===== src/rtl/gfx_fill_rd_arbiter.sv =====
// gfx_fill_rd_arbiter: shares one MDW-wide frame-buffer read port between NREQ
// graphics read requesters (flood fill, blitter source, colour-key fetch).
// Round-robin grant, bus timeout with error return, optional one-line cache.
//
// Build option: define GFX_FILL_RD_CACHE_EN to enable the single-line read
// cache (32-bit tag, MDW line, valid bit). Without it every grant runs a bus
// cycle and inv_i is ignored.
//
// Ports:
//   clk_i, rst_i          clock, synchronous active-high reset
//   req_i[NREQ]           level read request per requester, held until own ack
//   adr_i[32*NREQ]        byte address, requester n at [32n+31:32n]
//   ack_o[NREQ]           one-cycle one-hot read-done pulse
//   err_o                 with ack_o: 1 = bus timeout
//   dat_o[MDW]            read line, valid while ack_o is non-zero
//   inv_i                 pixel write seen; invalidate cached line
//   mem_cyc_o/mem_stb_o   memory bus cycle / strobe (identical)
//   mem_adr_o[32]         line-aligned memory address
//   mem_sel_o[MDW/8]      byte selects, all ones
//   mem_ack_i, mem_dat_i  memory acknowledge and read data
module gfx_fill_rd_arbiter #(
    parameter int unsigned MDW  = 256,
    parameter int unsigned NREQ = 3,
    parameter int unsigned TMO  = 1023
) (
    input  logic                 clk_i,
    input  logic                 rst_i,
    input  logic [NREQ-1:0]      req_i,
    input  logic [32*NREQ-1:0]   adr_i,
    output logic [NREQ-1:0]      ack_o,
    output logic                 err_o,
    output logic [MDW-1:0]       dat_o,
    input  logic                 inv_i,
    output logic                 mem_cyc_o,
    output logic                 mem_stb_o,
    output logic [31:0]          mem_adr_o,
    output logic [MDW/8-1:0]     mem_sel_o,
    input  logic                 mem_ack_i,
    input  logic [MDW-1:0]       mem_dat_i
);

    localparam int unsigned SELW = MDW / 8;
    localparam int unsigned PW   = $clog2(NREQ);
    localparam int unsigned TW   = 10;

    typedef enum logic [1:0] {
        IDLE = 2'd0,
        BUS  = 2'd1,
        RESP = 2'd2
    } state_t;

    state_t          state_q, state_d;
    logic [PW-1:0]   lg_q, lg_d;
    logic [PW-1:0]   g_q, g_d;
    logic [31:0]     la_q, la_d;
    logic [TW-1:0]   tmo_q, tmo_d;
    logic [NREQ-1:0] ack_d;
    logic            err_d;
    logic [MDW-1:0]  dat_d;
    logic            cyc_d;
    logic [31:0]     madr_d;
    logic            fill;

    logic            found;
    logic [PW-1:0]   pick;
    logic [31:0]     pick_la;
    logic            hit;
    logic [MDW-1:0]  hit_line;

    assign mem_stb_o = mem_cyc_o;
    assign mem_sel_o = '1;

    // Round-robin search starting one past the last grant.
    always_comb begin
        int unsigned idx;
        found   = 1'b0;
        pick    = '0;
        pick_la = '0;
        idx     = 0;
        for (int unsigned k = 1; k <= NREQ; k++) begin
            idx = 32'(lg_q) + k;
            if (idx >= NREQ) begin
                idx = idx - NREQ;
            end
            for (int unsigned j = 0; j < NREQ; j++) begin
                if (!found && (j == idx) && req_i[j]) begin
                    found   = 1'b1;
                    pick    = PW'(j);
                    pick_la = adr_i[32*j +: 32] & ~32'(SELW - 1);
                end
            end
        end
    end

    // Next-state and next-output logic.
    always_comb begin
        state_d = state_q;
        lg_d    = lg_q;
        g_d     = g_q;
        la_d    = la_q;
        tmo_d   = tmo_q;
        ack_d   = ack_o;
        err_d   = err_o;
        dat_d   = dat_o;
        cyc_d   = mem_cyc_o;
        madr_d  = mem_adr_o;
        fill    = 1'b0;
        case (state_q)
            IDLE: begin
                if (found) begin
                    lg_d = pick;
                    g_d  = pick;
                    la_d = pick_la;
                    if (hit) begin
                        dat_d   = hit_line;
                        ack_d   = NREQ'(1) << pick;
                        err_d   = 1'b0;
                        state_d = RESP;
                    end else begin
                        madr_d  = pick_la;
                        cyc_d   = 1'b1;
                        tmo_d   = '0;
                        state_d = BUS;
                    end
                end
            end
            BUS: begin
                if (mem_ack_i) begin
                    cyc_d   = 1'b0;
                    dat_d   = mem_dat_i;
                    ack_d   = NREQ'(1) << g_q;
                    err_d   = 1'b0;
                    fill    = 1'b1;
                    state_d = RESP;
                end else if (tmo_q == TW'(TMO)) begin
                    cyc_d   = 1'b0;
                    dat_d   = '0;
                    ack_d   = NREQ'(1) << g_q;
                    err_d   = 1'b1;
                    state_d = RESP;
                end else begin
                    tmo_d = tmo_q + TW'(1);
                end
            end
            RESP: begin
                ack_d   = '0;
                err_d   = 1'b0;
                state_d = IDLE;
            end
            default: begin
                state_d = IDLE;
            end
        endcase
    end

    // State and registered outputs.
    always_ff @(posedge clk_i) begin
        if (rst_i) begin
            state_q   <= IDLE;
            lg_q      <= PW'(NREQ - 1);
            g_q       <= '0;
            la_q      <= '0;
            tmo_q     <= '0;
            ack_o     <= '0;
            err_o     <= 1'b0;
            dat_o     <= '0;
            mem_cyc_o <= 1'b0;
            mem_adr_o <= '0;
        end else begin
            state_q   <= state_d;
            lg_q      <= lg_d;
            g_q       <= g_d;
            la_q      <= la_d;
            tmo_q     <= tmo_d;
            ack_o     <= ack_d;
            err_o     <= err_d;
            dat_o     <= dat_d;
            mem_cyc_o <= cyc_d;
            mem_adr_o <= madr_d;
        end
    end

`ifdef GFX_FILL_RD_CACHE_EN
    logic            cv_q;
    logic [31:0]     ctag_q;
    logic [MDW-1:0]  cline_q;

    assign hit      = cv_q && (ctag_q == pick_la);
    assign hit_line = cline_q;

    // Line cache; an invalidate beats a coincident fill.
    always_ff @(posedge clk_i) begin
        if (rst_i) begin
            cv_q    <= 1'b0;
            ctag_q  <= '0;
            cline_q <= '0;
        end else begin
            if (fill) begin
                ctag_q  <= la_q;
                cline_q <= mem_dat_i;
            end
            if (inv_i) begin
                cv_q <= 1'b0;
            end else if (fill) begin
                cv_q <= 1'b1;
            end
        end
    end
`else
    logic unused_nocache;

    assign hit            = 1'b0;
    assign hit_line       = '0;
    assign unused_nocache = ^{inv_i, fill, la_q};
`endif

endmodule


===== config.mk =====
export PLATFORM = asap7
export DESIGN_NAME = gfx_fill_rd_arbiter
export DESIGN_NICKNAME = d
export VERILOG_FILES = /design/src/rtl/gfx_fill_rd_arbiter.sv
export SDC_FILE = /design/constraint.sdc
export NUM_CORES = 1
export LEC_CHECK = 0
export BUFFER_PORTS_ARGS = -buffer_cell BUFx3_ASAP7_75t_R
export CORE_AREA = 1 1 22.4 22.6
export CORNER = TC
export CTS_CLUSTER_SIZE = 24
export DETAILED_ROUTE_END_ITERATION = 7
export DIE_AREA = 0 0 23.4 23.6
export PLACE_DENSITY_LB_ADDON = 0.2
export SYNTH_ARGS = -nofsm -noshare
export SYNTH_HDL_FRONTEND = slang
export SYNTH_SLANG_ARGS = --single-unit

===== constraint.sdc =====
# times in ps, capacitances in fF
create_clock -name clk_i -period 826 [get_ports clk_i]
set_clock_uncertainty 20 [all_clocks]
set_input_delay 41.3 -clock clk_i [delete_from_list [all_inputs] [get_ports clk_i]]
set_output_delay 41.3 -clock clk_i [all_outputs]
set_load 2 [all_outputs]

---- Word level (Yosys, flattened, before mapping) ----
Cells that the tools add are included.
word-level totals
  flip-flop bits (word level) ............. 309
  bits of input ports ..................... 359
  output and inout bits ................... 326
operators by class
  add/sub/neg operators ................... 7
  order comparisons ....................... 3
  equality and inequality tests ........... 13
  shifts and indexed selects .............. 1
  multiplexer cells ....................... 49
  reductions and logical operators ........ 38
operator list
  cell                                                                                 number
  256-bit two-way mux                                                                  2
  32-bit two-way mux                                                                   12
  1-bit by 32-bit == test with 1-bit output, first input constant                      3
  2-bit by 32-bit == test with 1-bit output, first input constant                      3
  32-bit zero test                                                                     3
  10-bit two-way mux                                                                   3
  2-bit two-way mux                                                                    10
  10-bit one-hot mux with 2 select lines                                               1
  1-bit logical AND                                                                    17
  1-bit two-way mux                                                                    15
  3-bit by 2-bit subtractor with 4-bit output, second input constant                   3
  10-bit by 1-bit adder with 10-bit output, second input constant                      1
  10-bit == test, second input constant                                                1
  3-bit by 2-bit greater-or-equal comparator with 1-bit output, second input constant  3
  1-bit zero test                                                                      8
  2-bit AND reduction                                                                  4
  2-bit by 2-bit adder with 3-bit output, second input constant                        2
  3-bit two-way mux                                                                    2
  2-bit != test, second input constant                                                 3
  3-bit one-hot mux with 2 select lines                                                1
  2-bit nonzero test                                                                   3
  1-bit one-hot mux with 2 select lines                                                2
  2-bit one-hot mux with 2 select lines                                                1
  4-bit AND reduction                                                                  1
  other kinds (7)                                                                      7

---- Depth between registers and ports, before layout ----
Gate-level depths: netlist of run 1.
  word-level depth ........................ 40
  mapped depth ............................ 9

---- Least setup slack after synthesis of run 1 ----
No wires, ideal clock.
  path kind ............................... register -> register
  start point ............................. register tmo_q[0]
  end point ............................... register ack_o[1]
  library setup time ...................... 20.7 ps
  arrival time ............................ 306.3 ps
  slack ................................... 479.0 ps
  cell stages (with the launch flop) ...... 9
  path through ............................ DFFHQNx1 > BUFx6f > OR5x1 > BUFx3 > OR5x1 > AND2x4 > BUFx4f > OR5x1 > NAND2x1
between the ends
  longest elaborated chain between the ends .. 3
RTL lines
  item                                  line  text
  start, declared                       56    logic [TW-1:0] tmo_q, tmo_d;
  start signal, assigned                174   tmo_q <= tmo_d;
  10-bit == test                        135   end else if (tmo_q == TW'(TMO)) begin
  3-bit != test (no source line)        n/a
  2-bit AND reduction (no source line)  n/a
  end signal, assigned                  175   ack_o <= ack_d;
  end, declared                         30    output logic [NREQ-1:0] ack_o,
Every way passes these cells.
A chain may end at the register's enable or synchronous reset.

---- Worst setup path in the final report of run 1 ----
  start point ............................. register tmo_q[0]
  end point ............................... register dat_o[14]
between the ends
  longest elaborated chain between the ends .. 3
RTL lines
  item                                  line  text
  10-bit == test                        135
  2-bit nonzero test (no source line)   n/a
  2-bit AND reduction (no source line)  n/a
  end signal, assigned                  177   dat_o <= dat_d;
  end, declared                         32    output logic [MDW-1:0] dat_o,
Every way passes these cells.

==> out/qor.txt, run 1 <==
cell count of the worst hold path: 5
Placer Congestion: 0.580
ys async rst share: 0%
final setup vio count: 0
Leak: 0.297 µW
Core Region: 455 µm²
Finished Layout Cells: 2,797
DP Wirelength: 3940 µm
M4 routed WL: 822 µm
clock latency on the worst-skew pair: 88 ps
Final nets: 2,987
unrepaired setup endpoints after global routing: false
register bit total from synthesis: 303
endpoints failing hold: 0
ys flop type: DFFHQNx1
total grt overflow: 0
max_cap viols: 0
hold path endpoint: dat_o[245]$_SDFFE_PP0P_
Critical Path AT: 595 ps
Cells after DPL: 2,142
slowest stage delay, CP: 76 ps
largest net degree at the start of global routing: 161
die height: 23.6 µm
GRT Total Usage: 12.0%
setup_tns: 0 ps
Synth cell types: 29
routed length on M2: 1990 µm
CTS H-tree lvls: 1
CTS Hold Bufs: 435
Max Fclk: 1860 MHz
CTS buffer count: 18
Setup Crit Path Kind: reg -> reg
layout cell share with drive strength beyond 1: 61.5%
Detailed Route WL: 5970 µm
post-CTS setup buffer count: 0
Root Driver: BUFx8
crit-path max FO: 136
Via Count: 17,800
worst flop-to-flop path startpoint: tmo_q[0]$_SDFFE_PP0P_
width of the die: 23.4 µm
FF-to-FF path depth: 6
most frequent cells in the layout: BUFx3, BUFx2, DFFHQNx1
Hold Crit Class: in -> reg
final-layout fill cell count: 2,127
Final min period: 537 ps
Data required, critical path: 884 ps
Syn Inst Count: 1,460
register area: 88.4 µm²
Std-Cell Rows: 79
flop-to-flop setup slack: 289 ps
drt wl/cell: 2.13 µm
synthesized area: 189 µm²
Initial Utilization: 41.6%
Worst-Margin Slew: 296 ps
# clock sinks: 303
remaining antenna violation count: 0
commonest non-fill, non-tap cell in the layout: BUFx3
Max-slew headroom: 7.62%
Clk pin slew, worst setup/hold paths: 18 ps
number of DRC markers in iteration 0: 313
r2r endpoint: dat_o[14]$_SDFFE_PP0P_
first-pass GRT wire length: 8680 µm
Max Transition Viols Final: 0
CTS Buffer Depth: 3
1st-pass router iterations: 4
Multi-input gate area: 76.6 µm²
# resized after CTS: 0
M3 wire length: 2740 µm
CP Capture Type: flop
Slowest cell on crit path: DFFHQNx1
outcome: completed
Max rail drop VDD: 2.90 mV
sequential cell area fraction in the yosys report: 46.6%
Hold Startpoint: mem_dat_i[245]
ANT cells: 0
I/O Pins: 685
Yosys warning total: 1
area growth from synthesis to layout: 54.8%
CP dominant cell by count: OR5x1
cells along the critical path: OR5x1 -> OR5x1 -> AND2x4 -> BUFx6f -> AO22x1 -> AND2x2
pwr/cell area: 3710 nW/µm²
vias in the first global route: 16,200
full die area: 552 µm²
Worst setup SP type: flop
Mean Syn Cell Area: 0.130 µm²
Vias/cell: 6.36
CTS tree: built
port bufs: 631
Final Cycle Share: 65.0%
DRC: 0
power breakdown:
| group | total [µW] | internal, µW | switching (µW) |
|---|---|---|---|
| Clock | 330 | 178 | 152 |
| Sequential | 486 | 477 | 8.90 |
| Combinational | 271 | 156 | 115 |
| Total | 1090 | 811 | 276 |
how the worst max path moves through the flow:
stage / cells past startpoint / slack (ps) / endpoint / startpoint
floorplan: 8 / 479 / ack_o[1]$_SDFFE_PP0P_ / tmo_q[0]$_SDFFE_PP0P_
global placement: 6 / 341 / dat_o[33]$_SDFFE_PP0P_ / tmo_q[0]$_SDFFE_PP0P_
detailed placement: 6 / 342 / dat_o[235]$_SDFFE_PP0P_ / tmo_q[0]$_SDFFE_PP0P_
CTS: 6 / 333 / dat_o[220]$_SDFFE_PP0P_ / tmo_q[0]$_SDFFE_PP0P_
global route: 6 / 294 / dat_o[14]$_SDFFE_PP0P_ / tmo_q[0]$_SDFFE_PP0P_
finish: 6 / 289 / dat_o[14]$_SDFFE_PP0P_ / tmo_q[0]$_SDFFE_PP0P_
logic make-up (layout without fill, tap and decap cells):
logic type,count (synthesis),count (layout),share of synthesized area [%]
buffers and inverters,447,1591,12.9
other,2,37,0.0462
and+or+nand+nor,365,365,17.2
AOI/OAI and AO/OA,343,343,23.2
DFF,303,303,46.6
flip-flops by register name (all words and copies together), names as in the netlist:
name / count
dat_o: 256
lg_q: 2
state_q: 2
mem_adr_o: 27
mem_cyc_o: 1
tmo_q: 10
g_q: 1
ack_o: 3
err_o: 1
through the flow:
| stage | hold WS, ps | area (µm²) | total power, µW | worst slack (ps) | utilization [%] |
|---|---|---|---|---|---|
| after floorplan | 30.6 | 191 | 634 | 479 | - |
| after global placement | 33.8 | 240 | 711 | 341 | 52.8 |
| after detailed placement | 34.5 | 240 | 711 | 342 | 52.8 |
| after CTS | -32.4 | 279 | 1070 | 333 | 61.3 |
| after global routing | -0.617 | 293 | 1110 | 294 | 64.4 |
| final | 3.46 | 293 | 1090 | 289 | 64.4 |
metal layers:
metal | GRT usage [%] | share of wire [%]
M5 | 5.51 | 7.1
M3 | 22.7 | 46
M7 | 0 | 0
M2 | 24.3 | 33
M4 | 6.92 | 14
M6 | 0 | 0
critical path, delay by kind of cell, from the launching register on:
| family | cells | cell delay [ps] |
|---|---|---|
| DFF | 1 | 76 |
| buffers and inverters | 1 | 64 |
| and+or+nand+nor | 4 | 232 |
| AOI/OAI and AO/OA | 1 | 64 |
final cells by class:
| type | count | area share, % |
|---|---|---|
| well taps | 158 | 1.57 |
| tie cells | 37 | 0.552 |
| multi-input cells | 708 | 26.1 |
| flip-flops and latches | 303 | 30.1 |
| repair buffers | 1260 | 34.7 |
| clock buffers | 30 | 2.43 |
| inverters | 300 | 4.49 |
| clock inverters | 1 | 0.0348 |
Yosys cell counts, types with 11 or more instances:
| master | n | area, µm² |
|---|---|---|
| OR3x1 | 11 | 0.962 |
| BUFx2 | 119 | 8.68 |
| AND2x2 | 290 | 25.4 |
| NAND2x1 | 12 | 1.05 |
| AO221x1 | 27 | 3.94 |
| OA21x2 | 34 | 3.47 |
| DFFHQNx1 | 303 | 88.4 |
| AND4x1 | 28 | 2.86 |
| INVx1 | 300 | 13.1 |
| BUFx3 | 24 | 2.10 |
| AO22x1 | 256 | 33.6 |
(Power assumes the default switching activity.)
==> run 2, diff against run 1 <==
--- a/config.mk
+++ b/config.mk
@@ -5,12 +5,13 @@
 export SDC_FILE = /design/constraint.sdc
 export NUM_CORES = 1
 export LEC_CHECK = 0
+export ABC_AREA = 1
 export BUFFER_PORTS_ARGS = -buffer_cell BUFx3_ASAP7_75t_R
-export CORE_AREA = 1 1 22.4 22.6
+export CORE_AREA = 1 1 22.6 22.8
 export CORNER = TC
 export CTS_CLUSTER_SIZE = 24
 export DETAILED_ROUTE_END_ITERATION = 7
-export DIE_AREA = 0 0 23.4 23.6
+export DIE_AREA = 0 0 23.6 23.8
 export PLACE_DENSITY_LB_ADDON = 0.2
 export SYNTH_ARGS = -nofsm -noshare
 export SYNTH_HDL_FRONTEND = slang
==> constraint.sdc (replaced) <==
# times in ps, capacitances in fF
create_clock -name clk_i -period 525 [get_ports clk_i]
set_clock_uncertainty 20 [all_clocks]
set_input_delay 26.25 -clock clk_i [delete_from_list [all_inputs] [get_ports clk_i]]
set_output_delay 26.25 -clock clk_i [all_outputs]
set_load 2 [all_outputs]
==> run 2 against run 1 <==
Net effect:
- combinational power rose to 3.4 times the previous value
- the flow now finishes with violations (negative hold slack)
- clock-buffer cell count is 2 lower
- clock power increased by 55%
- via count up 28%
- synthesized cell count up 23%
- largest cell class unchanged
- largest power group is now combinational logic
- register-to-register slack got worse by 240 ps
==> out/qor.txt, run 2 <==
outcome: finished, violations left
failing checks: negative hold slack
Max Fclk: 2100 MHz (+13%)
fin util: 77.1% (+13 points)
CTS tree: built
unrepaired setup endpoints after global routing: false
ys flop type: DFFHQNx1
clock latency on the worst-skew pair: 88 ps (about the same)
Core Region: 465 µm² (+2.3%)
Post-Layout Inst Area: 359 µm² (+22%)
Placer Congestion: 0.574 (-0.95%)
Setup Crit Path Kind: reg -> reg
sequential cell area fraction in the yosys report: 40.7% (-6.0 points)
# resized after CTS: 0 (unchanged)
max_cap viols: 0 (unchanged)
DP Wirelength: 4410 µm (+12%)
DRC: 0 (unchanged)
Syn Inst Count: 1,793 (+23%)
area growth from synthesis to layout: 65.2%
Via Count: 22,700 (+28%)
first-pass GRT wire length: 9610 µm (+11%)
Reg with most FFs: dat_o
Design Power: 2290 µW (+110%)
Max rail drop VDD: 4.69 mV (+62%)
count leader, synth: INVx1
synthesized area: 217 µm² (+15%)
final setup vio count: 0 (unchanged)
Mean Syn Cell Area: 0.121 µm² (-6.6%)
Data required, critical path: 577 ps (-307 ps)
Max-slew headroom: 20.1% (+13 points)
Synth cell types: 35 (+21%)
full die area: 562 µm² (+1.7%)
# clock sinks: 303 (unchanged)
commonest non-fill, non-tap cell in the layout: BUFx2
CTS buffer count: 18 (unchanged)
Detailed Route WL: 7680 µm (+29%)
port bufs: 631 (unchanged)
Max Transition Viols Final: 0 (unchanged)
biggest regs: dat_o x256, mem_adr_o x27, tmo_q x10
register bit total from synthesis: 303 (unchanged)
Std-Cell Rows: 80 (+1.3%)
Critical Path AT: 528 ps (-66 ps)
CP Capture Type: flop
Fin Hold WS: -21.9 ps (-25.3 ps)
Final nets: 3,853 (+29%)
width of the die: 23.6 µm (+0.85%)
Hold Crit Class: in -> reg
number of DRC markers in iteration 0: 289 (-7.7%)
setup_tns: 0 ps (unchanged)
Leak: 0.365 µW (+23%)
top area cells in the synthesized netlist: DFFHQNx1, OAI22x1, INVx1
layout cell share with drive strength beyond 1: 60.2% (-1.3 points)
die height: 23.8 µm (+0.85%)
max reg flops: 256 (unchanged)
pwr/cell area: 6370 nW/µm² (+72%)
synth cell count leaders: INVx1, DFFHQNx1, AND2x2, OAI22x1, AOI21x1
Final min period: 476 ps (-60.5 ps)
drt wl/cell: 2.10 µm (-1.7%)
post-synth top area cell: DFFHQNx1
Final Cycle Share: 90.7% (+26 points)
Yosys warning total: 1 (unchanged)
crit-path max FO: 51 (-63%)
most frequent cells in the layout: BUFx2, BUFx3, INVx1
CTS H-tree lvls: 1 (unchanged)
CTS Buffer Depth: 3 (unchanged)
total grt overflow: 0 (unchanged)
DP Area: 270 µm² (+12%)
largest net degree at the start of global routing: 55 (-66%)
Worst-Margin Slew: 256 ps (-40.1 ps)
share of Yosys cell area claimed by the top area cell type: 40.7% (-6.0 points)
vias in the first global route: 18,800 (+16%)
Vias/cell: 6.20 (-2.5%)
Initial Utilization: 46.7% (+5.0 points)
endpoints failing hold: 18 (+18)
1st-pass router iterations: 4 (unchanged)
ANT cells: 0 (unchanged)
I/O Pins: 685 (unchanged)
Worst setup SP type: flop
Root Driver: BUFx8
GRT Total Usage: 13.1% (+1.1 points)
remaining antenna violation count: 0 (unchanged)
Clk pin slew, worst setup/hold paths: 19 ps (+2 ps)
ys async rst share: 0% (unchanged)
-- run 2: changes by cell type after synthesis, moves of 30 or more --
cell	change
INVx1	+267
OAI22x1	+255
NAND3x1	+39
OA21x2	-30
AO22x1	-232
BUFx2	-31
AOI21x1	+85
-- run 2: area by class of cell --
type,count,area (µm²)
multi-input combinational,770,90.5
inverter,569,25.0
fill,1734,106
clock buffer,28,6.79
timing repair buffer,1795,142
tap,160,4.67
tie,37,1.62
clock inverter,2,0.175
sequential,303,88.4
-- run 2: final timing paths --
path	slack [ps]	cells after the start	from	end
worst max-delay path	49	11	tmo_q[0]$_SDFFE_PP0P_	dat_o[159]$_SDFFE_PP0P_
worst min-delay path	-22	5	adr_i[9]	mem_adr_o[9]$_SDFFE_PP0P_
worst max register to register	49	11	tmo_q[0]$_SDFFE_PP0P_	dat_o[159]$_SDFFE_PP0P_
worst min register to register	34	1	tmo_q[9]$_SDFFE_PP0P_	tmo_q[9]$_SDFFE_PP0P_
-- run 2: worst max-delay path, stage by stage (launching register included) --
cell and delay [ps]:
DFFHQNx1 70, NOR2x2 30, NAND3x2 28, NOR3x2 24, NAND3x1 25, NOR2x1 23
AOI21x1 32, NOR2x2 47, BUFx10 58, OAI22x1 25, BUFx2 24, AND2x2 19
-- run 2: cell families (layout without fill, tap and decap cells) --
family	Yosys count	in the layout	synth area share, %
flip-flops	303	303	40.7
AND/OR/NAND/NOR	367	367	16.5
buffers and inverters	718	2394	17.6
other	2	37	0.0403
AO/OA/AOI/OAI	400	400	24.9
XOR/XNOR	3	3	0.222
-- run 2: timing repair --
item	in CTS	in global routing
hold buffers	511	612
endpoints found under the setup margin	0	0
setup buffers	0	0
hold endpoints to repair	292	191
-- run 2: where the power goes --
group	switching (µW)	internal, µW	total, µW
logic	460	460	920
clock network	246	267	513
registers	55.6	799	855
total	761	1530	2290
-- run 2: metal layers --
metal / global-route usage [%] / wire (µm) / vias up
M1: - / - / 8781
M2: 26.6 / 2260 / 11600
M3: 26.6 / 3890 / 1851
M4: 5.64 / 1030 / 450
M5: 5.62 / 507 / 0
M6: 0 / 0 / 0
M7: 0 / 0 / -
-- run 2: metrics by stage --
step	hold WS (ps)	cells	worst slack, ps
after global placement	33.0	2511	93.2
final	-21.9	3664	48.9
after CTS	-50.1	3052	59.5
after floorplan	17.8	1828	151
after detailed placement	35.3	2511	88.3
after global routing	-22.3	3664	32.0
==> run 3, diff against run 2 <==
--- a/config.mk
+++ b/config.mk
@@ -13,6 +13,7 @@
 export DETAILED_ROUTE_END_ITERATION = 7
 export DIE_AREA = 0 0 23.6 23.8
 export PLACE_DENSITY_LB_ADDON = 0.2
+export RECOVER_POWER = 100
 export SYNTH_ARGS = -nofsm -noshare
 export SYNTH_HDL_FRONTEND = slang
 export SYNTH_SLANG_ARGS = --single-unit
==> run 3 against run 2 <==
Net effect:
- largest cell class unchanged
- critical endpoint is now dat_o[1]$_SDFFE_PP0P_
- the flow still finishes with violations (negative hold slack)
- final area is 1.3% lower
- clock power hardly changed
- total power down 1.2%
- utilization decreased by 1.0 points
- worst hold slack better by 0.41 ps
==> out/qor.txt, run 3 (synthesis gave the netlist of run 2 again) <==
remaining antenna violation count: 0 (unchanged)
Final Cycle Share: 94.4% (+3.7 points)
Worst-Margin Slew: 255 ps (-0.360 ps)
first-pass GRT wire length: 9610 µm (unchanged)
area growth from synthesis to layout: 63.1%
ANT cells: 0 (unchanged)
flop-to-flop setup slack: 29 ps (-19 ps)
outcome: finished, violations left
total grt overflow: 0 (unchanged)
Core Region: 465 µm² (unchanged)
Fin Hold WS: -21.5 ps (+0.415 ps)
Final nets: 3,853 (unchanged)
setup_tns: 0 ps (unchanged)
DP Wirelength: 4410 µm (unchanged)
fin util: 76.1% (-1.0 points)
Max rail drop VDD: 4.68 mV (-0.33%)
pwr/cell area: 6380 nW/µm² (about the same)
biggest regs: dat_o x256, mem_adr_o x27, tmo_q x10
I/O Pins: 685 (unchanged)
largest net degree at the start of global routing: 55 (unchanged)
Worst setup SP type: flop
Setup Crit Path Kind: reg -> reg
Max Fclk: 2020 MHz (-3.9%)
final-layout fill cell count: 1,964 (+13%)
Final min period: 496 ps (+19.4 ps)
full die area: 562 µm² (unchanged)
die height: 23.8 µm (unchanged)
Root Driver: BUFx8
unrepaired setup endpoints after global routing: false
Critical Path AT: 549 ps (+21 ps)
max reg flops: 256 (unchanged)
Clk pin slew, worst setup/hold paths: 20 ps (about the same)
Reg with most FFs: dat_o
CTS tree: built
register area: 88.4 µm² (unchanged)
Initial Utilization: 46.7% (unchanged)
Via Count: 22,700 (-0.053%)
Vias/cell: 6.20 (about the same)
# clock sinks: 303 (unchanged)
Data required, critical path: 579 ps (+2 ps)
CP Capture Type: flop
most frequent cells in the layout: BUFx2, INVx1, BUFx3
crit-path max FO: 31 (-39%)
CTS H-tree lvls: 1 (unchanged)
vias in the first global route: 18,800 (unchanged)
final setup vio count: 0 (unchanged)
max_cap viols: 0 (unchanged)
CTS buffer count: 18 (unchanged)
# resized after CTS: 0 (unchanged)
port bufs: 631 (unchanged)
number of DRC markers in iteration 0: 311 (+7.6%)
post-CTS setup buffer count: 0 (unchanged)
endpoints failing hold: 18 (unchanged)
Max-slew headroom: 20.3% (+0.11 points)
clock latency on the worst-skew pair: 88 ps (about the same)
Std-Cell Rows: 80 (unchanged)
Leak: 0.348 µW (-4.8%)
failing checks: negative hold slack
Multi-input gate area: 90.2 µm² (-0.34%)
Placer Congestion: 0.574 (unchanged)
Hold Crit Class: in -> reg
DRC: 0 (unchanged)
Detailed Route WL: 7700 µm (+0.26%)
layout cell share with drive strength beyond 1: 60.0% (-0.11 points)
width of the die: 23.6 µm (unchanged)
CTS Buffer Depth: 3 (unchanged)
GRT Total Usage: 13.1% (unchanged)
Max Transition Viols Final: 0 (unchanged)
drt wl/cell: 2.10 µm (+0.26%)
commonest non-fill, non-tap cell in the layout: BUFx2
1st-pass router iterations: 4 (unchanged)
==> run 3: cell count changes in the layout (fill, tap and decap cells not counted), moves of 2 or more <==
| cell | change |
|---|---|
| BUFx2 | +297 |
| NOR2x2 | -2 |
| NOR2x1 | +2 |
| BUFx3 | -296 |
==> run 3: path summary, 6_finish.rpt <==
kind | startpoint | endpoint | depth (start not counted)
setup / recovery | tmo_q[0]$_SDFFE_PP0P_ | dat_o[1]$_SDFFE_PP0P_ | 11
hold / removal | adr_i[9] | mem_adr_o[9]$_SDFFE_PP0P_ | 5
setup reg to reg | tmo_q[0]$_SDFFE_PP0P_ | dat_o[1]$_SDFFE_PP0P_ | 11
hold reg to reg | tmo_q[9]$_SDFFE_PP0P_ | tmo_q[9]$_SDFFE_PP0P_ | 1
==> run 3: per-layer routing <==
layer / wire (µm) / track usage, % / up-vias
M7: 0 / 0 / -
M6: 0 / 0 / 0
M1: - / - / 8782
M4: 1000 / 5.64 / 443
M5: 500 / 5.62 / 0
M3: 3900 / 26.6 / 1793
M2: 2300 / 26.6 / 11700
==> run 3: what timing repair did <==
item / 4_1_cts / 5_1_grt
hold endpoints to repair: 292 / 191
hold buffers: 511 / 612
endpoints found under the setup margin: 0 / 0
==> run 3: layout make-up <==
class,instances,share of cell area [%]
clock inverters,2,0.0494
flip-flops and latches,303,24.9
tie cells,37,0.457
well taps,160,1.32
inverters,569,7.06
clock buffers,28,1.92
multi-input cells,770,25.5
repair buffers,1795,38.8
==> run 3: stage by stage <==
stage | hold WS, ps | area [µm²] | instances | setup WS (ps) | power, µW
6_report | -21.5 | 354 | 3664 | 29.4 | 2260
5_1_grt | -22.3 | 354 | 3664 | 13.0 | 2310
4_1_cts | -50.1 | 314 | 3052 | 59.5 | 2150
3_5_place_dp | 35.3 | 270 | 2511 | 88.3 | 1560
3_3_place_gp | 33.0 | 270 | 2511 | 93.2 | 1550
2_1_floorplan | 17.8 | 219 | 1828 | 151 | 1380
==> run 3: power by group <==
part	internal (µW)	switching (µW)
Combinational	435	457
Clock	267	246
Sequential	799	55.1
Total	1500	758
==> run 3: critical path, stage by stage (launching register included) <==
cell	delay, ps
DFFHQNx1	66
NOR2x1	33
NAND3x1	40
NOR3x2	28
NAND3x1	24
NOR2x1	23
AOI21x1	32
NOR2x2	45
BUFx3	72
OAI22x1	27
BUFx2	25
AND2x2	19
